**config.mk**
```make
export PLATFORM = ihp-sg13g2
export DESIGN_NAME = axi_arbiter_2m
export DESIGN_NICKNAME = d
export VERILOG_FILES = /design/src/rtl/axi_arbiter_2m.sv
export SDC_FILE = /design/constraint.sdc
export NUM_CORES = 1
export LEC_CHECK = 0
export BUFFER_PORTS_ARGS = -buffer_cell sg13g2_buf_1
export CAP_MARGIN = 10
export CORE_AREA = 20 20 171 174
export CTS_BUF_LIST = sg13g2_buf_16
export DETAILED_ROUTE_END_ITERATION = 8
export DIE_AREA = 0 0 191 194
export GPL_TIMING_DRIVEN = 0
export HOLD_SLACK_MARGIN = 0.08
export PLACE_DENSITY = 0.67
export SLEW_MARGIN = 10
export SYNTH_ARGS = -nofsm -noshare
export SYNTH_HDL_FRONTEND = slang
export SYNTH_SLANG_ARGS = --single-unit
```
**constraint.sdc**
```tcl
create_clock -name aclk -period 1 [get_ports aclk]
set_input_delay 0.15 -clock aclk [delete_from_list [all_inputs] [get_ports aclk]]
set_output_delay 0.15 -clock aclk [all_outputs]
set_load 0.02 [all_outputs]
```
**src/rtl/axi_arbiter_2m.sv**
```systemverilog
// axi_arbiter_2m: two AXI masters onto one slave port; write and read paths
// arbitrate independently with round-robin priority and purely combinational routing.
module axi_arbiter_2m #(
  parameter int ADDR_BITS = 32,
  parameter int DATA_BITS = 32,
  parameter int LEN_BITS  = 8,
  parameter int SIZE_BITS = 3
) (
  input  logic                   aclk,
  input  logic                   areset_n,
  input  logic                   m0_aw_valid,
  input  logic [ADDR_BITS-1:0]   m0_aw_addr,
  input  logic [LEN_BITS-1:0]    m0_aw_len,
  input  logic [SIZE_BITS-1:0]   m0_aw_size,
  input  logic [1:0]             m0_aw_burst,
  input  logic [3:0]             m0_aw_cache,
  output logic                   m0_aw_ready,
  input  logic                   m0_w_valid,
  input  logic [DATA_BITS-1:0]   m0_w_data,
  input  logic [DATA_BITS/8-1:0] m0_w_strb,
  input  logic                   m0_w_last,
  output logic                   m0_w_ready,
  output logic                   m0_b_valid,
  output logic [1:0]             m0_b_resp,
  input  logic                   m0_b_ready,
  input  logic                   m0_ar_valid,
  input  logic [ADDR_BITS-1:0]   m0_ar_addr,
  input  logic [LEN_BITS-1:0]    m0_ar_len,
  input  logic [SIZE_BITS-1:0]   m0_ar_size,
  input  logic [1:0]             m0_ar_burst,
  input  logic [3:0]             m0_ar_cache,
  output logic                   m0_ar_ready,
  output logic                   m0_r_valid,
  output logic [DATA_BITS-1:0]   m0_r_data,
  output logic [1:0]             m0_r_resp,
  output logic                   m0_r_last,
  input  logic                   m0_r_ready,
  input  logic                   m1_aw_valid,
  input  logic [ADDR_BITS-1:0]   m1_aw_addr,
  input  logic [LEN_BITS-1:0]    m1_aw_len,
  input  logic [SIZE_BITS-1:0]   m1_aw_size,
  input  logic [1:0]             m1_aw_burst,
  input  logic [3:0]             m1_aw_cache,
  output logic                   m1_aw_ready,
  input  logic                   m1_w_valid,
  input  logic [DATA_BITS-1:0]   m1_w_data,
  input  logic [DATA_BITS/8-1:0] m1_w_strb,
  input  logic                   m1_w_last,
  output logic                   m1_w_ready,
  output logic                   m1_b_valid,
  output logic [1:0]             m1_b_resp,
  input  logic                   m1_b_ready,
  input  logic                   m1_ar_valid,
  input  logic [ADDR_BITS-1:0]   m1_ar_addr,
  input  logic [LEN_BITS-1:0]    m1_ar_len,
  input  logic [SIZE_BITS-1:0]   m1_ar_size,
  input  logic [1:0]             m1_ar_burst,
  input  logic [3:0]             m1_ar_cache,
  output logic                   m1_ar_ready,
  output logic                   m1_r_valid,
  output logic [DATA_BITS-1:0]   m1_r_data,
  output logic [1:0]             m1_r_resp,
  output logic                   m1_r_last,
  input  logic                   m1_r_ready,
  output logic                   s_aw_valid,
  output logic [ADDR_BITS-1:0]   s_aw_addr,
  output logic [LEN_BITS-1:0]    s_aw_len,
  output logic [SIZE_BITS-1:0]   s_aw_size,
  output logic [1:0]             s_aw_burst,
  output logic [3:0]             s_aw_cache,
  input  logic                   s_aw_ready,
  output logic                   s_w_valid,
  output logic [DATA_BITS-1:0]   s_w_data,
  output logic [DATA_BITS/8-1:0] s_w_strb,
  output logic                   s_w_last,
  input  logic                   s_w_ready,
  input  logic                   s_b_valid,
  input  logic [1:0]             s_b_resp,
  output logic                   s_b_ready,
  output logic                   s_ar_valid,
  output logic [ADDR_BITS-1:0]   s_ar_addr,
  output logic [LEN_BITS-1:0]    s_ar_len,
  output logic [SIZE_BITS-1:0]   s_ar_size,
  output logic [1:0]             s_ar_burst,
  output logic [3:0]             s_ar_cache,
  input  logic                   s_ar_ready,
  input  logic                   s_r_valid,
  input  logic [DATA_BITS-1:0]   s_r_data,
  input  logic [1:0]             s_r_resp,
  input  logic                   s_r_last,
  output logic                   s_r_ready,
  output logic                   wr_busy,
  output logic                   rd_busy,
  output logic                   wr_gnt,
  output logic                   rd_gnt,
  output logic                   wr_len_err
);
  typedef enum logic [1:0] {WR_IDLE, WR_ADDR, WR_DATA, WR_RESP} wr_state_t;
  typedef enum logic [1:0] {RD_IDLE, RD_ADDR, RD_DATA} rd_state_t;
  wr_state_t wr_state, wr_state_d;
  rd_state_t rd_state, rd_state_d;
  logic wr_gnt_d, wr_prio, wr_prio_d, wr_err_d, rd_gnt_d, rd_prio, rd_prio_d;
  logic [LEN_BITS-1:0] wr_cnt, wr_cnt_d;
  logic wa, wd, wb, ra, rd;
  logic aw0, aw1, w0, w1, b0, b1, ar0, ar1, r0, r1;
  assign wa = wr_state == WR_ADDR;
  assign wd = wr_state == WR_DATA;
  assign wb = wr_state == WR_RESP;
  assign ra = rd_state == RD_ADDR;
  assign rd = rd_state == RD_DATA;
  assign wr_busy = wr_state != WR_IDLE;
  assign rd_busy = rd_state != RD_IDLE;
  assign aw0 = wa & ~wr_gnt;
  assign aw1 = wa & wr_gnt;
  assign w0  = wd & ~wr_gnt;
  assign w1  = wd & wr_gnt;
  assign b0  = wb & ~wr_gnt;
  assign b1  = wb & wr_gnt;
  assign ar0 = ra & ~rd_gnt;
  assign ar1 = ra & rd_gnt;
  assign r0  = rd & ~rd_gnt;
  assign r1  = rd & rd_gnt;
  // slave-bound payload follows the grant; only valids are gated by phase
  assign s_aw_valid = (aw0 & m0_aw_valid) | (aw1 & m1_aw_valid);
  assign s_aw_addr  = wr_gnt ? m1_aw_addr  : m0_aw_addr;
  assign s_aw_len   = wr_gnt ? m1_aw_len   : m0_aw_len;
  assign s_aw_size  = wr_gnt ? m1_aw_size  : m0_aw_size;
  assign s_aw_burst = wr_gnt ? m1_aw_burst : m0_aw_burst;
  assign s_aw_cache = wr_gnt ? m1_aw_cache : m0_aw_cache;
  assign s_w_valid  = (w0 & m0_w_valid) | (w1 & m1_w_valid);
  assign s_w_data   = wr_gnt ? m1_w_data : m0_w_data;
  assign s_w_strb   = wr_gnt ? m1_w_strb : m0_w_strb;
  assign s_w_last   = wr_gnt ? m1_w_last : m0_w_last;
  assign s_b_ready  = (b0 & m0_b_ready) | (b1 & m1_b_ready);
  assign s_ar_valid = (ar0 & m0_ar_valid) | (ar1 & m1_ar_valid);
  assign s_ar_addr  = rd_gnt ? m1_ar_addr  : m0_ar_addr;
  assign s_ar_len   = rd_gnt ? m1_ar_len   : m0_ar_len;
  assign s_ar_size  = rd_gnt ? m1_ar_size  : m0_ar_size;
  assign s_ar_burst = rd_gnt ? m1_ar_burst : m0_ar_burst;
  assign s_ar_cache = rd_gnt ? m1_ar_cache : m0_ar_cache;
  assign s_r_ready  = (r0 & m0_r_ready) | (r1 & m1_r_ready);
  // master-bound signals are forced to zero for whichever master is not the owner
  assign m0_aw_ready = aw0 & s_aw_ready;
  assign m1_aw_ready = aw1 & s_aw_ready;
  assign m0_w_ready  = w0 & s_w_ready;
  assign m1_w_ready  = w1 & s_w_ready;
  assign m0_b_valid  = b0 & s_b_valid;
  assign m1_b_valid  = b1 & s_b_valid;
  assign m0_b_resp   = b0 ? s_b_resp : 2'b00;
  assign m1_b_resp   = b1 ? s_b_resp : 2'b00;
  assign m0_ar_ready = ar0 & s_ar_ready;
  assign m1_ar_ready = ar1 & s_ar_ready;
  assign m0_r_valid  = r0 & s_r_valid;
  assign m1_r_valid  = r1 & s_r_valid;
  assign m0_r_data   = r0 ? s_r_data : '0;
  assign m1_r_data   = r1 ? s_r_data : '0;
  assign m0_r_resp   = r0 ? s_r_resp : 2'b00;
  assign m1_r_resp   = r1 ? s_r_resp : 2'b00;
  assign m0_r_last   = r0 & s_r_last;
  assign m1_r_last   = r1 & s_r_last;
  always_comb begin
    wr_state_d = wr_state;
    wr_gnt_d   = wr_gnt;
    wr_prio_d  = wr_prio;
    wr_cnt_d   = wr_cnt;
    wr_err_d   = wr_len_err;
    case (wr_state)
      WR_IDLE: if (m0_aw_valid || m1_aw_valid) begin
        wr_gnt_d   = (m0_aw_valid && m1_aw_valid) ? wr_prio : m1_aw_valid;
        wr_state_d = WR_ADDR;
      end
      WR_ADDR: if (s_aw_valid && s_aw_ready) begin
        wr_cnt_d   = s_aw_len;
        wr_state_d = WR_DATA;
      end
      WR_DATA: if (s_w_valid && s_w_ready) begin
        wr_cnt_d = wr_cnt - LEN_BITS'(wr_cnt != '0);
        wr_err_d = wr_len_err | (s_w_last ^ (wr_cnt == '0));
        if (s_w_last) wr_state_d = WR_RESP;
      end
      default: if (s_b_valid && s_b_ready) begin
        wr_prio_d  = ~wr_gnt;
        wr_state_d = WR_IDLE;
      end
    endcase
  end
  always_comb begin
    rd_state_d = rd_state;
    rd_gnt_d   = rd_gnt;
    rd_prio_d  = rd_prio;
    case (rd_state)
      RD_IDLE: if (m0_ar_valid || m1_ar_valid) begin
        rd_gnt_d   = (m0_ar_valid && m1_ar_valid) ? rd_prio : m1_ar_valid;
        rd_state_d = RD_ADDR;
      end
      RD_ADDR: if (s_ar_valid && s_ar_ready) rd_state_d = RD_DATA;
      default: if (s_r_valid && s_r_ready && s_r_last) begin
        rd_prio_d  = ~rd_gnt;
        rd_state_d = RD_IDLE;
      end
    endcase
  end
  always_ff @(posedge aclk or negedge areset_n)
    if (!areset_n) begin
      wr_state   <= WR_IDLE;
      rd_state   <= RD_IDLE;
      wr_gnt     <= 1'b0;
      rd_gnt     <= 1'b0;
      wr_prio    <= 1'b0;
      rd_prio    <= 1'b0;
      wr_cnt     <= '0;
      wr_len_err <= 1'b0;
    end else begin
      wr_state   <= wr_state_d;
      rd_state   <= rd_state_d;
      wr_gnt     <= wr_gnt_d;
      rd_gnt     <= rd_gnt_d;
      wr_prio    <= wr_prio_d;
      rd_prio    <= rd_prio_d;
      wr_cnt     <= wr_cnt_d;
      wr_len_err <= wr_err_d;
    end
endmodule

```
**ihp-sg13g2_excerpts/config.mk**
```make
# Excerpt of ihp-sg13g2/config.mk
# A value set with ?= is a default, which the design's own settings replace.
export DONT_USE_CELLS += \
sg13g2_lgcp_1 \
sg13g2_sighold \
sg13g2_slgcp_1 \
sg13g2_dfrbp_2
export IO_PLACER_V ?= Metal2
export IO_PLACER_H ?= Metal3
export CORE_MARGIN ?= 17.5
export PLACE_DENSITY ?= 0.65
export MIN_ROUTING_LAYER    ?= Metal2
export MAX_ROUTING_LAYER    ?= Metal5
```
**ihp-sg13g2_excerpts/tech.lef**
```lef
# Excerpt of ihp-sg13g2/lef/sg13g2_tech.lef
LAYER Metal2
  TYPE ROUTING ;
  DIRECTION VERTICAL ;
  PITCH 0.48 ;
  WIDTH 0.20 ;
END Metal2
LAYER Metal3
  TYPE ROUTING ;
  DIRECTION HORIZONTAL ;
  PITCH 0.42 ;
  WIDTH 0.20 ;
END Metal3
LAYER Metal4
  TYPE ROUTING ;
  DIRECTION VERTICAL ;
  PITCH 0.48 ;
  WIDTH 0.20 ;
END Metal4
LAYER Metal5
  TYPE ROUTING ;
  DIRECTION HORIZONTAL ;
  PITCH 0.42 ;
  WIDTH 0.20 ;
END Metal5
# Excerpt of ihp-sg13g2/lef/sg13g2_stdcell.lef
SITE CoreSite
  CLASS CORE ;
  SIZE 0.48 BY 3.78 ;
END CoreSite
```
**ihp-sg13g2_excerpts/setRC.tcl**
```tcl
# Excerpt of ihp-sg13g2/setRC.tcl
# Resistance in kohm and capacitance in pF, per um of wire. Final timing uses extracted values instead.
set_layer_rc -layer Metal2 -resistance 2.53519E-03 -capacitance 1.69121E-04
set_layer_rc -layer Metal3 -resistance 1.54329E-03 -capacitance 1.82832E-04
set_layer_rc -layer Metal4 -resistance 6.31424E-04 -capacitance 1.66454E-04
set_layer_rc -layer Metal5 -resistance 6.84051E-04 -capacitance 8.57431E-05
set_wire_rc -signal -resistance 2.07259E-03 -capacitance 1.73072E-04
set_wire_rc -clock -resistance 2.48603E-03 -capacitance 1.44812E-04
```
**ihp-sg13g2_excerpts/cells.lib**
```liberty
/* Parts of the Liberty data used for synthesis and timing (excerpt, values as in the source). It
   holds, for a selection of cell families, the type with the most instances after synthesis of the
   first run. Some cells of the worst setup path after layout of the first run are included. Delay
   tables are given for some arcs of that path, cut to the rows and columns near its slews and
   loads. Further tables are examples, with their first few index points only. Other cells,
   attributes and tables are omitted. */
/* ihp-sg13g2/lib/sg13g2_stdcell_typ_1p20V_25C.lib */
library (sg13g2_stdcell_typ_1p20V_25C) {
  delay_model : table_lookup;
  capacitive_load_unit (1,pf);
  leakage_power_unit : "1pW";
  time_unit : "1ns";
  voltage_unit : "1V";
  input_threshold_pct_fall : 50;
  input_threshold_pct_rise : 50;
  nom_temperature : 25;
  nom_voltage : 1.2;
  output_threshold_pct_fall : 50;
  output_threshold_pct_rise : 50;
  slew_lower_threshold_pct_fall : 20;
  slew_lower_threshold_pct_rise : 20;
  slew_upper_threshold_pct_fall : 80;
  slew_upper_threshold_pct_rise : 80;
  operating_conditions (sg13g2_stdcell_typ_1p20V_25C) {
    process : 1;
    temperature : 25;
    voltage : 1.2;
  }
  power_lut_template (POWER_7x7ds1) {
    variable_1 : input_transition_time;
    variable_2 : total_output_net_capacitance;
  }
  lu_table_template (TIMING_DELAY_7x7ds1) {
    variable_1 : input_net_transition;
    variable_2 : total_output_net_capacitance;
  }
  cell (sg13g2_and2_1) {
    area : 9.072;
    cell_leakage_power : 137.61;
    pin (X) {
      direction : "output";
      function : "(A*B)";
      max_capacitance : 0.3;
      timing () {
        related_pin : "B";
        timing_sense : positive_unate;
        timing_type : combinational;
        cell_rise (TIMING_DELAY_7x7ds1) {
          index_1 ("0.0186, 0.0966");
          index_2 ("0.001, 0.0234");
          values ( \
            "0.0708644, 0.139707", \
            "0.101782, 0.171414" \
          );
        }
      }
    }
    pin (A) {
      direction : "input";
      capacitance : 0.00254256;
    }
    pin (B) {
      direction : "input";
      capacitance : 0.00253612;
    }
  }
  cell (sg13g2_buf_1) {
    area : 7.2576;
    cell_leakage_power : 110.317;
    pin (X) {
      direction : "output";
      function : "A";
      max_capacitance : 0.3;
    }
    pin (A) {
      direction : "input";
      capacitance : 0.00226339;
    }
  }
  cell (sg13g2_buf_16) {
    area : 45.36;
    pin (X) {
      direction : "output";
      function : "A";
      max_capacitance : 4.8;
      timing () {
        related_pin : "A";
        timing_sense : positive_unate;
        timing_type : combinational;
        cell_fall (TIMING_DELAY_7x7ds1) {
          index_1 ("0.0186, 0.0966");
          index_2 ("0.001, 0.3744");
          values ( \
            "0.0631229, 0.12956", \
            "0.100157, 0.167888" \
          );
        }
      }
    }
    pin (A) {
      direction : "input";
      capacitance : 0.0170499;
    }
  }
  cell (sg13g2_buf_8) {
    area : 23.5872;
    pin (X) {
      direction : "output";
      function : "A";
      max_capacitance : 2.4;
      timing () {
        related_pin : "A";
        timing_sense : positive_unate;
        timing_type : combinational;
        cell_fall (TIMING_DELAY_7x7ds1) {
          index_1 ("0.0186, 0.0966");
          index_2 ("0.001, 0.1872");
          values ( \
            "0.0630408, 0.128584", \
            "0.100198, 0.166951" \
          );
        }
      }
    }
    pin (A) {
      direction : "input";
      capacitance : 0.00856578;
    }
  }
  cell (sg13g2_dfrbpq_2) {
    area : 50.8032;
    pin (Q) {
      direction : "output";
      function : "IQ";
      max_capacitance : 0.6;
      timing () {
        related_pin : "CLK";
        timing_sense : non_unate;
        timing_type : rising_edge;
        cell_fall (TIMING_DELAY_7x7ds1) {
          index_1 ("0.0186, 0.0966, 0.174");
          index_2 ("0.001, 0.0468");
          values ( \
            "0.166796, 0.229169", \
            "0.204373, 0.266674", \
            "0.229688, 0.291984" \
          );
        }
      }
    }
    pin (CLK) {
      direction : "input";
      capacitance : 0.00277906;
    }
    pin (D) {
      direction : "input";
      capacitance : 0.00142328;
    }
    pin (RESET_B) {
      direction : "input";
      capacitance : 0.00513072;
    }
    ff (IQ,IQN) {
      clear : "RESET_B'";
      clocked_on : "CLK";
      next_state : "D";
    }
  }
  cell (sg13g2_mux2_1) {
    area : 18.144;
    cell_leakage_power : 246.339;
    pin (X) {
      direction : "output";
      function : "(!S*A0)+(S*A1)";
      max_capacitance : 0.3;
      internal_power () {
        related_pin : "S";
        rise_power (POWER_7x7ds1) {
          index_1 ("0.0186, 0.0966, 0.174");
          index_2 ("0.001, 0.0234");
          values ( \
            "0.00907677, 0.00945737", \
            "0.00898543, 0.00934673", \
            "0.00895423, 0.00924473" \
          );
        }
      }
    }
    pin (A0) {
      direction : "input";
      capacitance : 0.00278055;
    }
    pin (A1) {
      direction : "input";
      capacitance : 0.00288461;
    }
    pin (S) {
      direction : "input";
      capacitance : 0.00505031;
    }
  }
  cell (sg13g2_nor2_1) {
    area : 7.2576;
    cell_leakage_power : 82.9235;
    pin (Y) {
      direction : "output";
      function : "!(A+B)";
      max_capacitance : 0.3;
    }
    pin (A) {
      direction : "input";
      capacitance : 0.00304068;
    }
    pin (B) {
      direction : "input";
      capacitance : 0.00291906;
    }
  }
  cell (sg13g2_nor2_2) {
    area : 10.8864;
    pin (Y) {
      direction : "output";
      function : "!(A+B)";
      max_capacitance : 0.3;
      timing () {
        related_pin : "A";
        timing_sense : negative_unate;
        timing_type : combinational;
        cell_rise (TIMING_DELAY_7x7ds1) {
          index_1 ("0.0186, 0.0966, 0.174");
          index_2 ("0.001, 0.0234");
          values ( \
            "0.0393946, 0.106203", \
            "0.0627281, 0.136898", \
            "0.0745904, 0.16073" \
          );
        }
      }
    }
    pin (A) {
      direction : "input";
      capacitance : 0.00580332;
    }
    pin (B) {
      direction : "input";
      capacitance : 0.00560432;
    }
  }
}
```
### After elaboration in Yosys (flattened, before gate mapping)

Cells that the tools add are included.

| storage, ports and cells | value |
|---|---|
| logic and storage cells | 126 |
| bits in registers | 17 |
| output and inout port bits | 229 |
| input port bits | 324 |

| cells by class | value |
|---|---|
| add/subtract/negate cells | 1 |
| reductions and logical operators | 29 |
| muxes and demuxes | 34 |
| eq/ne operators | 11 |
| bitwise gates (word level) | 43 |

Operators by type and width:

| kind | number |
|---|---|
| 32-bit two-way mux | 5 |
| 1-bit bitwise AND | 32 |
| 8-bit two-way mux | 4 |
| 2-bit two-way mux | 14 |
| 8-bit case mux with 2 select lines | 1 |
| 4-bit two-way mux | 3 |
| 2-bit AND reduction | 5 |
| 1-bit logical AND | 8 |
| 8-bit zero test | 1 |
| 8-bit nonzero test | 1 |
| 8-bit by 1-bit subtractor with 8-bit output | 1 |
| 2-bit equality test (second input constant) | 3 |
| 3-bit two-way mux | 2 |
| 2-bit by 1-bit inequality test with 1-bit output (second input constant) | 3 |
| 2-bit inequality test (second input constant) | 3 |
| 1-bit OR | 6 |
| 2-bit case mux with 3 select lines | 1 |
| 3-bit AND reduction | 2 |
| 2-bit nonzero test | 3 |
| 5-bit AND reduction | 1 |
| 2-bit by 1-bit equality test with 1-bit output (second input constant) | 2 |
| 2-bit zero test | 2 |
| 1-bit NOT | 4 |
| 2-bit case mux with 2 select lines | 1 |
| other kinds (7) | 10 |

### Depth between registers and ports, before layout

Gate-level depths: netlist of the first run.

| depth | value |
|---|---|
| depth after elaboration | 8 |
| depth in mapped cells | 8 |
| mapped depth without buffers | 5 |

### Worst setup path before layout of the first run

Ideal clock, no wire load.

| path | value |
|---|---|
| path kind | reg-to-reg |
| start | reg wr_gnt |
| end | reg wr_cnt[7] |
| data required time | 878 ps |
| cell stages (with the launch flop) | 9 |
| slack | -150 ps |
| arrival | 1028 ps |
| path buffers | 3 |
| library setup time | 122 ps |
| clock period less this slack | 1150 ps |
| cell sequence | dfrbpq_1 buf_8 mux2_2 nand4_1 and2_1 buf_8 buf_16 o21ai_1 o21ai_1 |

| between the ends | value |
|---|---|
| cells in the longest elaborated chain, start to end | 7 |
| elaborated cells on any way between the ends | 19 |
| classes of those cells | 2 x eq/ne; 3 x mux; 11 x bitwise; 3 x reduce/logical |

Ends and longest elaborated chain:

| what | line | source |
|---|---|---|
| start: declaration | 94 | `output logic wr_gnt,` |
| start signal: assignment | 216 | `wr_gnt <= wr_gnt_d;` |
| 1-bit NOT | 113, 115 |  |
| 1-bit bitwise AND (on tied branches) | 115, 113 |  |
| 1-bit bitwise AND (on tied branches) | 130, 124 |  |
| 1-bit OR (on tied branches) | 130, 124 |  |
| 1-bit logical AND (on tied branches) | 176, 172 |  |
| 2-bit by 1-bit inequality test with 1-bit output (no line) | -- |  |
| 3-bit AND reduction (no line) | -- |  |
| end signal: assignment | 220 | `wr_cnt <= wr_cnt_d;` |
| end: declaration | 103 | `logic [LEN_BITS-1:0] wr_cnt, wr_cnt_d;` |

Several ways; a longest one is shown, not always the timed one. The select of a mux whose other input is x is not followed.
A chain may end at the register's enable or synchronous reset.

### Final worst setup path of the first run

| path | value |
|---|---|
| start | reg rd_gnt |
| end | out m0_r_data[16] |

| between the ends | value |
|---|---|
| cells in the longest elaborated chain, start to end | 3 |

Ends and longest elaborated chain:

| what | line | source |
|---|---|---|
| start: declaration | 95 | `output logic rd_gnt,` |
| start signal: assignment | 217 | `rd_gnt <= rd_gnt_d;` |
| 1-bit NOT | 121 | `assign r0 = rd & ~rd_gnt;` |
| 1-bit bitwise AND | 121 |  |
| 32-bit two-way mux | 155 | `assign m0_r_data = r0 ? s_r_data : '0;` |
| end: declaration | 34 | `output logic [DATA_BITS-1:0] m0_r_data,` |

No other way between the ends.

### Cells and area after synthesis of the first run, for the excerpt's cell types

Cells by type:

| cell | number | area (µm²) |
|---|---|---|
| mux2_1 | 138 | 2503.9 |
| and2_1 | 76 | 689.5 |
| buf_1 | 25 | 181.4 |
| nor2_1 | 25 | 181.4 |
| buf_8 | 3 | 70.8 |
| buf_16 | 1 | 45.4 |
| types not in the excerpt (21) | 116 | 1736.3 |
| all cells | 384 | 5408.6 |

### Slew, load and delay along the final worst setup path of the first run

Extracted parasitics: loads include the wires, and delays are computed at the effective capacitance, not at the whole load.

| launch | value |
|---|---|
| path kind | reg-to-output |
| launch clock arrival | 0.1307 ns |

Arc by arc:

| cell | pins | edges | input wire delay (ns) | input slew (ns) | output load (pF) | arc delay (ns) | output arrival (ns) |
|---|---|---|---|---|---|---|---|
| dfrbpq_2 | CLK to Q | rise to fall | 0.0000 | 0.0202 | 0.0228 | 0.1970 | 0.3278 |
| buf_8 | A to X | fall to fall | 0.0005 | 0.0475 | 0.0213 | 0.0840 | 0.4122 |
| buf_16 | A to X | fall to fall | 0.0002 | 0.0242 | 0.0877 | 0.0805 | 0.4929 |
| nor2_2 | A to Y | fall to rise | 0.0009 | 0.0314 | 0.0161 | 0.0888 | 0.5826 |
| buf_8 | A to X | rise to rise | 0.0002 | 0.0830 | 0.0838 | 0.1184 | 0.7012 |
| buf_16 | A to X | rise to rise | 0.0019 | 0.0553 | 0.0350 | 0.0804 | 0.7835 |
| buf_16 | A to X | rise to rise | 0.0005 | 0.0240 | 0.0464 | 0.0673 | 0.8512 |
| and2_1 | B to X | rise to rise | 0.0008 | 0.0251 | 0.0183 | 0.1266 | 0.9786 |
| buf_8 | A to X | rise to rise | 0.0004 | 0.0848 | 0.0316 | 0.0998 | 1.0788 |

| end of the path | value |
|---|---|
| arrival | 1.0798 ns |
| data required time | 0.8500 ns |
| slack | -0.2298 ns |

==> results of run 1 <==
per-layer routing:
| layer | global-route usage [%] | wire length, um | up-vias |
|---|---|---|---|
| Metal1 | - | - | 2633 |
| Metal2 | 30.7 | 19300 | 2784 |
| Metal3 | 20.1 | 18500 | 333 |
| Metal4 | 1.27 | 2850 | 10 |
| Metal5 | 0 | 62 | - |
synthesized netlist by cell type (all sizes together):
master  number
inv         13
nor2        25
nor2b        3
mux2       139
a221oi       2
nand3        2
a22oi        3
and3         5
or4          1
a21o         2
and2        76
nand2b       4
o21ai       23
nor3         4
a21oi       12
dfrbpq      17
nand4        2
xor2         1
or2          3
buf         33
nand2       14
worst max-delay path by stage:
stage | slack [ns] | startpoint | endpoint
2_1_floorplan | -0.1 | wr_gnt$_DFFE_PN0P_ | wr_cnt[0]$_DFFE_PN0P_
3_3_place_gp | -0.29 | wr_gnt$_DFFE_PN0P_ | s_w_data[29]
3_5_place_dp | -0.48 | wr_gnt$_DFFE_PN0P_ | s_aw_size[2]
4_1_cts | -0.21 | wr_gnt$_DFFE_PN0P_ | wr_cnt[7]$_DFFE_PN0P_
5_1_grt | -0.27 | rd_gnt$_DFFE_PN0P_ | m0_r_data[16]
6_report | -0.23 | rd_gnt$_DFFE_PN0P_ | m0_r_data[16]
power by group:
| group | switching (W) | internal [W] | total (W) |
|---|---|---|---|
| registers | 0.000156 | 0.00133 | 0.00148 |
| logic | 0.00502 | 0.00774 | 0.0128 |
| clock network | 0.000264 | 0.000736 | 0.00100 |
| total | 0.00544 | 0.00980 | 0.0152 |
critical path: cells and delay by family, from the launching register on:
family | cells | cell delay (ns)
and+or+nand+nor | 2 | 0.22
DFF | 1 | 0.20
buffers and inverters | 6 | 0.53
registers in the layout (all words and copies together), names as in the netlist:
| signal | count |
|---|---|
| wr_len_err | 1 |
| rd_state | 2 |
| wr_state | 2 |
| wr_gnt | 1 |
| rd_prio | 1 |
| rd_gnt | 1 |
| wr_cnt | 8 |
| wr_prio | 1 |
through the flow:
stage / cell area [um2] / setup WS (ns) / cells / hold slack, ns / total power, W
floorplan: 5450 / -0.0976 / 384 / 0.247 / 0.00618
global placement: 9460 / -0.288 / 936 / 0.273 / 0.00820
detailed placement: 9680 / -0.481 / 967 / 0.279 / 0.00846
CTS: 13400 / -0.206 / 1019 / 0.216 / 0.0138
global route: 14500 / -0.274 / 1027 / 0.225 / 0.0157
finish: 14500 / -0.230 / 1027 / 0.223 / 0.0152
layout make-up:
class | count | area [um2]
Fill cell | 1029 | 8330
Timing Repair Buffer | 645 | 8230
Multi-Input combinational cell | 321 | 4330
Sequential cell | 17 | 847
Buffer | 23 | 731
Clock buffer | 5 | 227
Inverter | 13 | 79.8
Clock inverter | 3 | 16.3
placed cells by master (no fill, tap or decap), types with 3 or more instances in the layout:
cell type / instances
sg13g2_buf_16: 44
sg13g2_nand2_2: 6
sg13g2_a21oi_2: 3
sg13g2_nand2b_1: 3
sg13g2_a21oi_1: 9
sg13g2_and3_1: 4
sg13g2_nand2_1: 8
sg13g2_buf_8: 147
sg13g2_and2_1: 47
sg13g2_or2_1: 3
sg13g2_o21ai_1: 23
sg13g2_mux2_1: 133
sg13g2_dfrbpq_2: 8
sg13g2_nor2_2: 11
sg13g2_mux2_2: 6
sg13g2_buf_4: 3
sg13g2_nor2_1: 14
sg13g2_buf_1: 367
sg13g2_a22oi_1: 3
sg13g2_inv_1: 13
sg13g2_buf_2: 112
sg13g2_and2_2: 29
sg13g2_dfrbpq_1: 9
kinds of logic (layout without fill, tap and decap cells):
kind of cell,count (synthesis),after routing,synth area share (%)
multiplexers,139,139,46.7
AND/OR/NAND/NOR,139,139,22.7
AO/OA/AOI/OAI,42,42,7.48
buffers and inverters,46,689,7.48
flip-flops,17,17,15.4
XOR/XNOR,1,1,0.268
timing repair:
action,4_1_cts,5_1_grt
gates resized for setup,464,151
hold buffers,0,0
pin swaps,21,27
setup buffers,50,25
setup endpoints to repair,229,233
==> results by stage, run 1 <==
Worst setup path:
- The highest net fanout along the worst path is 8.
- The internal reg-to-reg setup slack is -0.21 ns.
- The signal on the critical path passes through buf_8, buf_16, nor2_2, buf_8, buf_16, buf_16, and2_1, buf_8.
- The arrival time at the worst endpoint is roughly 1.1 ns.
- The number of cells on the worst reg-to-reg path is 8.
- In this run the critical register-to-register path is captured at wr_cnt[7]$_DFFE_PN0P_.
- At the worst endpoint, the required time is 0.85 ns.
- The reg-to-reg startpoint is wr_gnt$_DFFE_PN0P_.
- The endpoint class of the critical path is an output pin.
- The highest-delay cell along the critical path is sg13g2_dfrbpq_2.
- The stage delay of the slowest cell on the critical path is ~0.20 ns.
- The worst setup path is launched from a register.
- The critical path class is reg2out.

Outcome:
- The final reports fail on negative setup slack.
- The run finished, with violations left.

STA:
- In the finished design, the share of the clock period the worst path needs comes to 123%.
- The timing-limited maximum frequency is around 810 MHz.
- The number of max-fanout violations in the final report came to 0.
- Setup repair after global routing could not meet its margin everywhere.
- The final setup TNS is -27.05 ns.
- The worst setup slack after layout is -0.230 ns.
- Across the routed clock network, the largest skew measured is 0.000655 ns.
- At the pin with the least slew margin, the transition time is 0.278 ns.
- Subtracting the final worst setup slack from the clock period gives 1.23 ns.
- The total setup violations reported at the end of the flow is around 210.
- The total count of max-transition violations in the final report is 0.
- The final-report hold violation count is 0.
- The worst slew margin relative to its limit is about 89%.

Pwr:
- Summed over all cells, the static leakage comes to 750 nW.
- Across the VDD grid, the largest voltage drop is 15.3 mV.
- For this design the ratio of total power to cell area is between 1000 and 1500 nW/um2.

Clock network:
- The clock drives 17 sinks.
- The clock tree synthesis step divided the H-tree into 2 levels.
- The insertion delay to the later sink of the worst-skew pair is ~0.13 ns.
- TritonCTS built the clock tree.
- The cell sitting at the root of the clock tree is a sg13g2_buf_16.
- The total clock buffers created by CTS is 5.
- The clock edge transition at the registers on the reported setup and hold paths is roughly 0.02 ns.
- In this run the deepest clock path goes through 2 buffers.

Routing:
- After detailed routing, the total wire length is about 41000 um.
- The first-pass detailed-route iteration total is 5.
- The count of antenna-violating nets left after detailed routing is 0.
- After detailed routing, the number of remaining DRC violations is 0.
- After detailed routing, the average wire length per cell comes to 39.7 um.
- Dividing the detail-routed via count by the number of cells gives 5.61.
- The total via count in the routed design is between 5k and 6k.
- The first routing iteration left 497 violations.

Die:
- For this configuration, the core starts out at a cell density of 23.7%.
- For this floorplan the total number of well-tap instances is 0.
- The core region is ~23000 um2.
- Row generation in the floorplan step produced 40 rows.
- ~550 I/O pins were placed.
- Measured along the x axis, the die boundary spans 191 um.
- From bottom edge to top edge, the die measures around 190 um.
- The area of the die is 37100 um2.

Synth:
- Summed over all instances, the cell type with the most area after synthesis is sg13g2_mux2_1.
- By area the synthesized netlist is led by sg13g2_mux2_1, sg13g2_dfrbpq_1, sg13g2_and2_1.
- The synthesized netlist occupies a cell area of ~5400 um2.
- The total of flip-flops plus latches after synthesis is 17.
- Synthesis produced a netlist whose cell count is between 300 and 400.
- In this run the mean area of a mapped cell was approximately 14 um2.
- The sequential area share after synthesis is roughly 15%.
- The top cell type by area accounts for between 40% and 50% of the synthesized area.
- The post-synthesis cell type count is 27.
- The number of synthesis warnings is 1.
- The net count of the mapped netlist is around 700.

Hold path:
- The type of the most critical hold path is in2async.

Placed design:
- The estimated wirelength of the detail-placed design is around 29000 um.
- Routability-driven placement finished with a final weighted congestion of roughly 0.75.
- In this run the tool buffered the top-level ports with approximately 550 buffer cells.

Global route:
- The global-route usage over all layers is between 10 and 15%.
- The total grt overflow is 0.
- Entering global routing, the biggest net connects 9 pins.
- The number of antenna violations at the first check in global routing came to 0.
- The number of global-route vias before repair is between 5k and 6k.
- The first-pass GRT wire length is 50200 um.

Finish:
- The share of final-layout standard cells stronger than drive strength 1 is between 30% and 40%.
- The number of diodes is 0.
- At the end of the flow, the number of nets in the layout was ~1.4k.
- Once layout is complete, the utilization of the core stands at roughly 63%.
- The signed area change from the synthesized netlist to the final layout is 167%.

Job:
- Across the run, the number of max-cap violations was 0.
No activity file was read; power rests on OpenSTA's default activity.
==> run 2: changes to the inputs <==
Settings changed: SETUP_SLACK_MARGIN set to 0.3.
==> results by stage, run 2 (synthesis gave the netlist of run 1 again) <==
Hold path:
- In this run the worst hold path is classified as in2reg.
- For hold timing, the worst endpoint is wr_prio$_DFFE_PN0P_.
- In this run the most critical hold path is launched from m0_b_ready.
- The worst hold path cell count is 3.

STA:
- In the final timing run, aggregate negative setup slack is -31.77 ns.
- The number of max-fanout violations in the final report is 0.
- The final-report hold violation count came to 0.
- Of the available clock period, the critical path in the final layout requires 126%.
- Based on the critical path, the design can be clocked at up to just under 800 MHz.
- The actual slew at the worst max-slew pin is between 0.15 and 0.2 ns.
- Setup violations remaining at the end of the flow were counted as 232.
- The total count of max-transition violations in the final report came to 0.
- The worst clock skew is about 0.0013 ns.
- After layout, the worst setup slack is -0.260 ns.
- The worst slew margin relative to its limit is between 90 and 100%.
- The worst path in the final design needs a cycle of between 1 and 1.5 ns, including I/O delays and setup.
- Setup repair after global routing could not meet its margin everywhere.

Clock network:
- The total clock buffers created by CTS is 5.
- The insertion delay to the later sink of the worst-skew pair is 0.13 ns.
- The count of H-tree levels built during CTS is 2.
- The clock sink total is 17.
- Buffers inserted to repair hold after CTS numbered 0.
- The clock root buffer is sg13g2_buf_16.
- TritonCTS built the clock tree.
- The clock edge transition at the registers on the reported setup and hold paths is approximately 0.020 ns.
- In this run the deepest clock path goes through 2 buffers.

Worst setup path:
- The largest individual stage delay along the critical path comes from the cell sg13g2_dfrbpq_2.
- The critical path class is reg2reg.
- The highest net fanout along the worst path is 5.
- The critical path goes through buf_8, mux2_2, nand4_1, and2_1, buf_8, buf_16, buf_4, buf_8, o21ai_1.
- In this run the register-to-register setup slack is -0.26 ns.
- The nature of the critical path startpoint is a register.
- The number of buffers and inverters on the critical path is 5.
- The kind of cell adding the most delay to the critical path is buffers and inverters.
- For the worst setup path, the data arrival time is 1.26 ns.
- The stage delay of the slowest cell on the critical path is 0.18 ns.
- The critical path starts at wr_gnt$_DFFE_PN0P_.
- In this run the critical register-to-register path is launched from wr_gnt$_DFFE_PN0P_.
- STA classifies the critical path endpoint as a register.
- In this design, the critical path's most frequently occurring cell is sg13g2_buf_8.
- At the worst endpoint, the required time is 1.00 ns.
- The number of cell instances on the worst register-to-register path is 9.
- The capturing point of the worst reg2reg path is wr_cnt[3]$_DFFE_PN0P_.

Global route:
- The maximum number of pins on one net before global-route repair is 9.
- The number of antenna violations at the first check in global routing is 0.
- The first-pass GRT wire length is 51000 um.
- The number of global-route vias before repair is roughly 5.6k.
- Global routing finished with a remaining overflow of 0.
- The global-route usage over all layers is about an eighth.

Die:
- The floorplan step set the die height to 194 um.
- The core region is roughly 23000 um2.
- The floorplan row count is 40.
- The area of the die is approximately 37000 um2.
- The initial cell density of the core is between 20% and 30%.
- The number of well taps is 0.
- The count of boundary I/O pins is approximately 550.
- The horizontal die dimension is 191 um.

Finish:
- Summing all non-filler instances in the final layout gives an area of about 16000 um2.
- The share of final-layout standard cells stronger than drive strength 1 is 48.8%.
- The layout net count is 1378.
- The signed area change from the synthesized netlist to the final layout is 200%.
- The largest registers in the layout are wr_cnt: 8 flops, rd_state: 2 flops, wr_state: 2 flops.
- The most common cell after layout, fill and taps aside is sg13g2_buf_1.
- The number of diodes is 0.
- The most flop-heavy register is wr_cnt.
- Once layout is complete, the utilization of the core stands at about 70%.
- Leaving out fill and tap cells, the most frequent cells in the layout are sg13g2_buf_1, sg13g2_buf_8, sg13g2_mux2_1.
- The register with the most flip-flops in the layout has 8 of them.

Routing:
- The count of unresolved DRC violations after routing is 0.
- The mean routed wirelength per cell is around 37 um.
- The total wire length after detailed routing is about 40000 um.
- The total via count in the routed design is roughly 5.5k.
- Once detail routing completed, the nets flagged for antenna violations numbered 0.
- The first routing iteration left ~380 violations.
- Dividing the detail-routed via count by the number of cells gives roughly 5.2.
- The first-pass detailed-route iteration total is 5.

Pwr:
- The clock network accounts for under 10% of the total power.
- The largest voltage drop on the vdd net is 14.9 mV.
- In this run switching power makes up between 30% and 40% of total power.
- The share of total power in combinational logic is 85.6%.
- The internal power consumption is around 0.012 W.
- Summed over all cells, the static leakage comes to a little under 700 nW.
- In this run the power density over the cells is about 1100 nW/um2.
- The total chip power is around 0.017 W.
- The share of power burned in registers is 8.5%.
- The switching power is around 0.0057 W.

Placed design:
- The placement-stage cell area is ~11000 um2.
- Buffers placed on the I/O ports in this run total 552.
- The routability-driven placement congestion ratio is approximately 0.67.
- The estimated wirelength of the detail-placed design is approximately 28000 um.

Job:
- The reported max-cap violation count is 0.

Outcome:
- The final reports fail on negative setup slack.
- The flow ran to the end, but the final reports show violations.
run 2: per-stage QoR:
stage	cells	hold slack [ns]	setup slack, ns
CTS	1030	0.227	-0.214
floorplan	384	0.247	-0.0970
global route	1055	0.255	-0.341
detailed placement	968	0.273	-0.824
global placement	936	0.271	-0.196
finish	1055	0.247	-0.260
run 2: worst min-delay path: cells and delay by family:
| kind | cells | cell delay (ns) |
|---|---|---|
| buffers and inverters | 1 | 0.07 |
| AO/OA/AOI/OAI | 2 | 0.13 |
run 2: repair_timing:
item	in CTS	in global routing
setup endpoints to repair	251	253
pin swaps	33	23
setup buffers	54	25
resized for setup	549	59
run 2: worst max-delay path by stage:
| stage | endpoint | depth (start not counted) |
|---|---|---|
| after global placement | s_w_data[28] | 5 |
| after detailed placement | m0_r_data[13] | 9 |
| after floorplan | wr_cnt[0]$_DFFE_PN0P_ | 8 |
| after global routing | wr_cnt[3]$_DFFE_PN0P_ | 9 |
| final | wr_cnt[3]$_DFFE_PN0P_ | 9 |
| after CTS | m0_r_data[13] | 9 |
run 2: layout make-up:
type                       count  area (um2)
timing repair buffer         663        9380
fill                         901        6550
multi-input combinational    321        4530
buffer                        33        1130
sequential                    17         846
clock buffer                   5         227
inverter                      13         102
clock inverter                 3        16.3
run 2: metal layers:
| layer | wire [um] | global-route usage (%) | vias to the layer above |
|---|---|---|---|
| Metal1 | - | - | 2696 |
| Metal3 | 16100 | 18.9 | 175 |
| Metal2 | 21800 | 33.9 | 2657 |
| Metal4 | 1280 | 0.459 | 0 |
| Metal5 | 0 | 0 | - |
run 2: power by group through the flow:
stage	sequential [W]	clock (W)	combinational, W
final	0.00148	0.00101	0.0148
after global routing	0.00150	0.00104	0.0154
after CTS	0.00146	0.00101	0.0132
after detailed placement	0.00147	0	0.00814
after global placement	0.00148	0	0.00787
after floorplan	0.00147	0	0.00587
